--- src/rtl/ov7670_sccb_init_sequencer_if.sv ---
// Bus between the init sequencer, its register-table ROM and the SCCB core.
// The master side is the sequencer; the slave side is the ROM plus the core.
interface ov7670_sccb_init_sequencer_if #(
    parameter int unsigned ROM_ADDR_W = 8
);
    logic [ROM_ADDR_W-1:0] rom_addr;
    logic [15:0]           rom_data;
    logic [7:0]            main_addr;
    logic [7:0]            sub_addr;
    logic [7:0]            data;
    logic [2:0]            phase;
    logic [2:0]            phase_done;

    modport master (
        output rom_addr, main_addr, sub_addr, data, phase,
        input  rom_data, phase_done
    );

    modport slave (
        input  rom_addr, main_addr, sub_addr, data, phase,
        output rom_data, phase_done
    );
endinterface

--- src/rtl/ov7670_sccb_init_sequencer.sv ---
// OV7670 power-up programmer: walks a {sub_addr, data} ROM table and issues one
// SCCB 3-phase write per entry; 16'hFFFF ends the table, 16'hFFF0 inserts a delay.
module ov7670_sccb_init_sequencer #(
    parameter int unsigned SYS_CLK_FREQ   = 100_000_000,
    parameter logic [7:0]  MAIN_ADDR      = 8'h42,
    parameter int unsigned ROM_ADDR_W     = 8,
    parameter int unsigned GAP_CYCLES     = 1000,
    parameter int unsigned DELAY_CYCLES   = SYS_CLK_FREQ / 100,
    parameter int unsigned TIMEOUT_CYCLES = SYS_CLK_FREQ / 100,
    parameter bit          AUTO_START     = 1'b1
) (
    input  logic                          i_clk,
    input  logic                          i_reset_p,
    input  logic                          i_start,
    ov7670_sccb_init_sequencer_if.master  bus,
    output logic                          o_busy,
    output logic                          o_done,
    output logic                          o_error,
    output logic [ROM_ADDR_W-1:0]         o_write_count
);

    localparam logic [31:0] GAP_LD     = 32'(GAP_CYCLES - 1);
    localparam logic [31:0] DELAY_LD   = 32'(DELAY_CYCLES - 1);
    localparam logic [31:0] TO_LAST    = 32'(TIMEOUT_CYCLES - 1);
    localparam logic [15:0] MARK_END   = 16'hFFFF;
    localparam logic [15:0] MARK_DELAY = 16'hFFF0;

    typedef enum logic [3:0] {
        S_IDLE, S_FETCH, S_DECODE, S_ISSUE, S_WAIT_DONE,
        S_GAP, S_DELAY, S_DONE, S_ERROR
    } state_e;

    state_e                state_q, state_d;
    logic [31:0]           cnt_q, cnt_d;
    logic [ROM_ADDR_W-1:0] addr_q, addr_d;
    logic [ROM_ADDR_W-1:0] wcnt_q, wcnt_d;
    logic [7:0]            sub_q, sub_d;
    logic [7:0]            data_q, data_d;
    logic                  phase_q, phase_d;
    logic                  busy_q, busy_d;
    logic                  done_q, done_d;
    logic                  err_q, err_d;
    logic                  first_q;
    logic                  unused_phase_done;

    always_ff @(posedge i_clk or posedge i_reset_p) begin
        if (i_reset_p) begin
            state_q <= S_IDLE;
            cnt_q   <= '0;
            addr_q  <= '0;
            wcnt_q  <= '0;
            sub_q   <= '0;
            data_q  <= '0;
            phase_q <= 1'b0;
            busy_q  <= 1'b0;
            done_q  <= 1'b0;
            err_q   <= 1'b0;
            first_q <= 1'b1;
        end else begin
            state_q <= state_d;
            cnt_q   <= cnt_d;
            addr_q  <= addr_d;
            wcnt_q  <= wcnt_d;
            sub_q   <= sub_d;
            data_q  <= data_d;
            phase_q <= phase_d;
            busy_q  <= busy_d;
            done_q  <= done_d;
            err_q   <= err_d;
            first_q <= 1'b0;
        end
    end

    always_comb begin
        state_d = state_q;
        cnt_d   = cnt_q;
        addr_d  = addr_q;
        wcnt_d  = wcnt_q;
        sub_d   = sub_q;
        data_d  = data_q;
        phase_d = phase_q;
        busy_d  = busy_q;
        done_d  = done_q;
        err_d   = err_q;
        unique case (state_q)
            S_IDLE, S_DONE, S_ERROR: begin
                if (i_start || (AUTO_START && first_q)) begin
                    state_d = S_FETCH;
                    addr_d  = '0;
                    wcnt_d  = '0;
                    done_d  = 1'b0;
                    err_d   = 1'b0;
                    busy_d  = 1'b1;
                end
            end
            S_FETCH: state_d = S_DECODE;
            S_DECODE: begin
                if (bus.rom_data == MARK_END) begin
                    state_d = S_DONE;
                    done_d  = 1'b1;
                    busy_d  = 1'b0;
                end else if (bus.rom_data == MARK_DELAY) begin
                    state_d = S_DELAY;
                    cnt_d   = DELAY_LD;
                end else begin
                    sub_d   = bus.rom_data[15:8];
                    data_d  = bus.rom_data[7:0];
                    state_d = S_ISSUE;
                end
            end
            S_ISSUE: begin
                phase_d = 1'b1;
                cnt_d   = '0;
                state_d = S_WAIT_DONE;
            end
            // done beats a timeout landing on the same cycle
            S_WAIT_DONE: begin
                if (bus.phase_done[0]) begin
                    phase_d = 1'b0;
                    wcnt_d  = wcnt_q + 1'b1;
                    cnt_d   = GAP_LD;
                    state_d = S_GAP;
                end else if (cnt_q == TO_LAST) begin
                    phase_d = 1'b0;
                    err_d   = 1'b1;
                    busy_d  = 1'b0;
                    state_d = S_ERROR;
                end else begin
                    cnt_d = cnt_q + 32'd1;
                end
            end
            S_GAP, S_DELAY: begin
                if (cnt_q != '0) begin
                    cnt_d = cnt_q - 32'd1;
                end else if (&addr_q) begin
                    state_d = S_DONE;
                    done_d  = 1'b1;
                    busy_d  = 1'b0;
                end else begin
                    addr_d  = addr_q + 1'b1;
                    state_d = S_FETCH;
                end
            end
            default: state_d = S_IDLE;
        endcase
    end

    assign bus.rom_addr  = addr_q;
    assign bus.main_addr = MAIN_ADDR;
    assign bus.sub_addr  = sub_q;
    assign bus.data      = data_q;
    assign bus.phase     = {2'b00, phase_q};
    assign o_busy        = busy_q;
    assign o_done        = done_q;
    assign o_error       = err_q;
    assign o_write_count = wcnt_q;

    assign unused_phase_done = ^bus.phase_done[2:1];

endmodule

--- src/flat_wrapper.sv ---
// flat-port wrapper written by rule: the top's interface ports become plain ports
module ov7670_sccb_init_sequencer_flat 
#(
    parameter int unsigned SYS_CLK_FREQ   = 100_000_000,
    parameter logic [7:0]  MAIN_ADDR      = 8'h42,
    parameter int unsigned ROM_ADDR_W     = 8,
    parameter int unsigned GAP_CYCLES     = 1000,
    parameter int unsigned DELAY_CYCLES   = SYS_CLK_FREQ / 100,
    parameter int unsigned TIMEOUT_CYCLES = SYS_CLK_FREQ / 100,
    parameter bit          AUTO_START     = 1'b1
)
  (i_clk, i_reset_p, i_start, o_busy, o_done, o_error, o_write_count, bus_rom_addr, bus_main_addr, bus_sub_addr, bus_data, bus_phase, bus_rom_data, bus_phase_done);
  ov7670_sccb_init_sequencer_if #(.ROM_ADDR_W(ROM_ADDR_W)) bus_i ();
  input  logic i_clk;
  input  logic i_reset_p;
  input  logic i_start;
  output logic o_busy;
  output logic o_done;
  output logic o_error;
  output logic [ROM_ADDR_W-1:0] o_write_count;
  output wire logic [$bits(bus_i.rom_addr)-1:0] bus_rom_addr;
  output wire logic [$bits(bus_i.main_addr)-1:0] bus_main_addr;
  output wire logic [$bits(bus_i.sub_addr)-1:0] bus_sub_addr;
  output wire logic [$bits(bus_i.data)-1:0] bus_data;
  output wire logic [$bits(bus_i.phase)-1:0] bus_phase;
  input wire logic [$bits(bus_i.rom_data)-1:0] bus_rom_data;
  input wire logic [$bits(bus_i.phase_done)-1:0] bus_phase_done;
  assign bus_rom_addr = bus_i.rom_addr;
  assign bus_main_addr = bus_i.main_addr;
  assign bus_sub_addr = bus_i.sub_addr;
  assign bus_data = bus_i.data;
  assign bus_phase = bus_i.phase;
  assign bus_i.rom_data = bus_rom_data;
  assign bus_i.phase_done = bus_phase_done;
  ov7670_sccb_init_sequencer #(.SYS_CLK_FREQ(SYS_CLK_FREQ), .MAIN_ADDR(MAIN_ADDR), .ROM_ADDR_W(ROM_ADDR_W), .GAP_CYCLES(GAP_CYCLES), .DELAY_CYCLES(DELAY_CYCLES), .TIMEOUT_CYCLES(TIMEOUT_CYCLES), .AUTO_START(AUTO_START)) u_core (.i_clk(i_clk), .i_reset_p(i_reset_p), .i_start(i_start), .bus(bus_i), .o_busy(o_busy), .o_done(o_done), .o_error(o_error), .o_write_count(o_write_count));
endmodule
--- config.mk ---
export PLATFORM = ihp-sg13g2
export DESIGN_NAME = ov7670_sccb_init_sequencer_flat
export DESIGN_NICKNAME = d
export VERILOG_FILES = /design/src/rtl/ov7670_sccb_init_sequencer_if.sv /design/src/rtl/ov7670_sccb_init_sequencer.sv /design/src/flat_wrapper.sv
export SDC_FILE = /design/constraint.sdc
export NUM_CORES = 1
export LEC_CHECK = 0
export ABC_AREA = 0
export ABC_CLOCK_PERIOD_IN_PS = 5400
export BUFFER_PORTS_ARGS = -buffer_cell sg13g2_buf_2
export CAP_MARGIN = 30
export CORE_ASPECT_RATIO = 0.8
export CORE_MARGIN = 25
export CORE_UTILIZATION = 31
export CTS_CLUSTER_SIZE = 5
export DETAILED_ROUTE_END_ITERATION = 7
export GPL_TIMING_DRIVEN = 0
export PLACE_DENSITY = 0.45
export REMOVE_ABC_BUFFERS = 1
export SLEW_MARGIN = 20
export SYNTH_ARGS = -nofsm -noshare
export SYNTH_HDL_FRONTEND = slang
export SYNTH_SLANG_ARGS = --single-unit
--- constraint.sdc ---
create_clock -name i_clk -period 5.4 [get_ports i_clk]
set_input_delay 1.08 -clock i_clk [delete_from_list [all_inputs] [get_ports i_clk]]
set_output_delay 1.08 -clock i_clk [all_outputs]
set_load 0.01 [all_outputs]
==> flow_summary.json <==
{
  "cts_tree": "done",
  "grt_pass1_wl_um": 34500,
  "antenna_found_initial": 0,
  "setup_viol": 0,
  "synth_simple_gate_area_share_pct": 27.0,
  "skew_ns": 0.00468,
  "period_minus_slack_ns": 2.97,
  "postRouteAntennaNets": 0,
  "setup_tns_ns": 0,
  "die-area_mm2": 0.0493,
  "setup_ws_ns": 2.43,
  "hold_ws_ns": 0.291,
  "postSynthCellCount": 632,
  "vias_per_cell": 6.77,
  "cp.arrival_ns": 3.13,
  "portBuffers": 55,
  "cts_setup_buffers": 0,
  "grt_pass1_vias": 4931,
  "globalRoute.busiestLayer": "Metal2",
  "cts_root_buffer": "buf_8",
  "grt_util_metal4_pct": 0.0263,
  "fin_crit_sh_pct": 55.0,
  "violations": "max-fanout violations",
  "hold_class": "flop to flop",
  "synth_xor_area_share_pct": 1.11,
  "netlist_area_mm2": 0.00916,
  "start_kind": "primary input",
  "dp_slack_ns": 2.12,
  "crit_path_top_delay_cell": "buf_1",
  "synth_compound_area_share_pct": 17.6,
  "layout-drive-gt1-share_pct": 11.4,
  "ir_drop_mv": 2.50,
  "path_clk_slew_ns": 0.03,
  "worstPathMaxFanout": 8,
  "grt_use_metal3_pct": 10.4,
  "drv_fanout": 1,
  "timing.fmax_mhz": 337,
  "synthMuxAreaShare_pct": 5.17,
  "routed_wl_um": 22200,
  "placement.cell_area_mm2": 0.00936,
  "cts.sinks": 73,
  "slowest_delay_ns": 0.26,
  "dp_hpwl_um": 17000,
  "leakagePower_nw": 1220,
  "yosysWarnings": 1,
  "cts_resized": 0,
  "hold_viol": 0,
  "grt_max_degree": 17,
  "clk_path_buf_depth": 2,
  "final_cell_area_mm2": 0.0101,
  "critPathKind": "primary input to flop",
  "synth-seq-area-share_pct": 39.1,
  "synth_comb_area_leader": "simple AND/OR/NAND/NOR gates",
  "htree_levels": 4,
  "slew_headroom_pct": 82.5,
  "grt_use_total_pct": 6.07,
  "detail_route.first_pass.iterations": 4,
  "holdBufCountCts": 0,
  "clock_latency_ns": 0.29,
  "gp_congestion": 0.486,
  "crit_chain": "buf_2, buf_1, nand3b_1, buf_1, buf_1, or3_1, a21o_2, nand2b_1, buf_1, buf_1, buf_1, o21ai_1, a21oi_1",
  "die_h_um": 204,
  "crit_path_frequent_cell": "buf_1",
  "status": "complete, but fails checks",
  "grt_overflow": 0,
  "ys_ff_latch": 73,
  "drtIter0Drc": 282,
  "tightest_slew_ns": 0.438,
  "synth_cell_types": 38,
  "core-area_mm2": 0.0290,
  "rows": 40,
  "maxSlewViolCount": 0,
  "drc_errors": 0,
  "area_growth_pct": 10.8,
  "grt_setup_unrepaired": "false",
  "power_density_mw_per_mm2": 137,
  "fp.dieW_um": 242,
  "routedWlPerCell_um": 31.5,
  "use_metal2_pct": 14.2,
  "avgSynthCellArea_um2": 14.5,
  "taps": 0,
  "crit_required_ns": 5.56,
  "layout.nets": 721,
  "initial_utilization_pct": 31.6,
  "critical_path.endpoint_type": "flop",
  "ios": 68,
  "cts-buffers-inserted": 17,
  "max_cap_violations": 0,
  "diodes": 0,
  "via_count": 4768
}
[synthesized netlist by cell type, drive strengths merged]
cell type,instances,area [um^2]
buf,76,797
dfrbpq,73,3580
o21ai,68,617
a21oi,58,537
nor2,48,348
nand2,44,323
nand3,36,327
mux2,24,435
nor3,22,221
inv,20,109
nand4,19,207
nand2b,18,163
a21o,16,205
nor2b,14,127
a22oi,13,141
nor4,13,152
or2,12,109
and2,11,99.8
or4,9,131
a221oi,8,116
or3,7,88.9
nand3b,6,76.2
xor2,6,87.1
and4,4,58.1
and3,3,38.1
mux4,1,38.1
tiehi,1,7.26
tielo,1,7.26
xnor2,1,14.5
[stage by stage]
step                      power (mW)  std cells  utilization (%)
after detailed placement       0.748        680             32.3
after CTS                       1.40        704             35.0
after global routing            1.43        704             35.0
after global placement         0.748        620             30.8
after floorplan                0.731        565                -
final                           1.39        704             35.0
[final cells by class]
| cell class | instances | area (um^2) |
|---|---|---|
| clock buffer | 17 | 749 |
| clock inverter | 7 | 38.1 |
| fill | 1908 | 18800 |
| inverter | 20 | 109 |
| multi-input combinational | 461 | 4660 |
| sequential | 73 | 3580 |
| tie | 11 | 79.8 |
| timing repair buffer | 115 | 934 |
[power breakdown]
group	total (mW)	switching, mW	internal [mW]
logic	0.0302	0.0188	0.0114
clock network	0.644	0.196	0.446
registers	0.712	0.00183	0.710
[critical path, delay by kind of cell]
family | cells | cell delay (ns)
AO/OA/AOI/OAI | 3 | 0.37
buffers and inverters | 7 | 1.31
AND/OR/NAND/NOR | 3 | 0.37
[cells in the final DEF, fill, tap and decap left out]
master    instances
or2_1            12
inv_1            27
a21oi_2           2
tielo             8
nand4_1          19
nand2b_1         18
tiehi             3
nand2_2           1
o21ai_1          68
or4_1             9
a22oi_1          13
nor3_2            3
buf_16           16
xnor2_1           1
nor2b_1          14
mux4_1            1
and4_1            4
nand3b_1          6
xor2_1            6
or3_1             7
and2_1           11
a21o_1           15
nor4_2            1
nor4_1           12
mux2_1           24
buf_8             1
nor3_1           19
buf_1            60
buf_2            55
and3_1            3
a21oi_1          56
dfrbpq_1         73
a221oi_1          8
a21o_2            1
nand3_1          36
nand2_1          43
nor2_1           48
[metal layers]
| metal | vias to the layer above | wire [um] |
|---|---|---|
| Metal1 | 2401 | - |
| Metal2 | 2249 | 11100 |
| Metal3 | 118 | 10400 |
| Metal4 | 0 | 725 |
| Metal5 | - | 0 |
[path summary, 6_finish.rpt]
| kind | startpoint | to | slack [ns] | cells past startpoint |
|---|---|---|---|---|
| max | bus_phase_done[0] | u_core.cnt_q[1]$_DFFE_PP0P_ | 2.43 | 13 |
| min | u_core.cnt_q[10]$_DFFE_PP0P_ | u_core.cnt_q[10]$_DFFE_PP0P_ | 0.29 | 2 |
| max reg2reg | u_core.cnt_q[0]$_DFFE_PP0P_ | u_core.cnt_q[1]$_DFFE_PP0P_ | 2.67 | 11 |
| min reg2reg | u_core.cnt_q[10]$_DFFE_PP0P_ | u_core.cnt_q[10]$_DFFE_PP0P_ | 0.29 | 2 |
| max in group asynchronous | i_reset_p | u_core.o_write_count[0]$_DFFE_PP0P_ | 3.49 | 5 |
| min in group asynchronous | i_reset_p | u_core.state_q[0]$_DFFE_PP0P_ | 1.26 | 3 |
[logic make-up (layout without fill, tap and decap cells)]
kind of cell    Yosys count  in the layout
compound gates          163            163
xor+xnor                  7              7
buf+inv                  96            159
flops                    73             73
mux                      25             25
other cells               2             11
simple gates            266            266
[flip-flops by register name, indices dropped and copies added, names as in the netlist]
name and count:
u_core.bus.data 8, u_core.bus.rom_addr 8, u_core.bus.sub_addr 8, u_core.cnt_q 32
u_core.first_q 1, u_core.o_busy 1, u_core.o_done 1, u_core.o_error 1
u_core.o_write_count 8, u_core.phase_q 1, u_core.state_q 4
(Power assumes the default switching activity.)
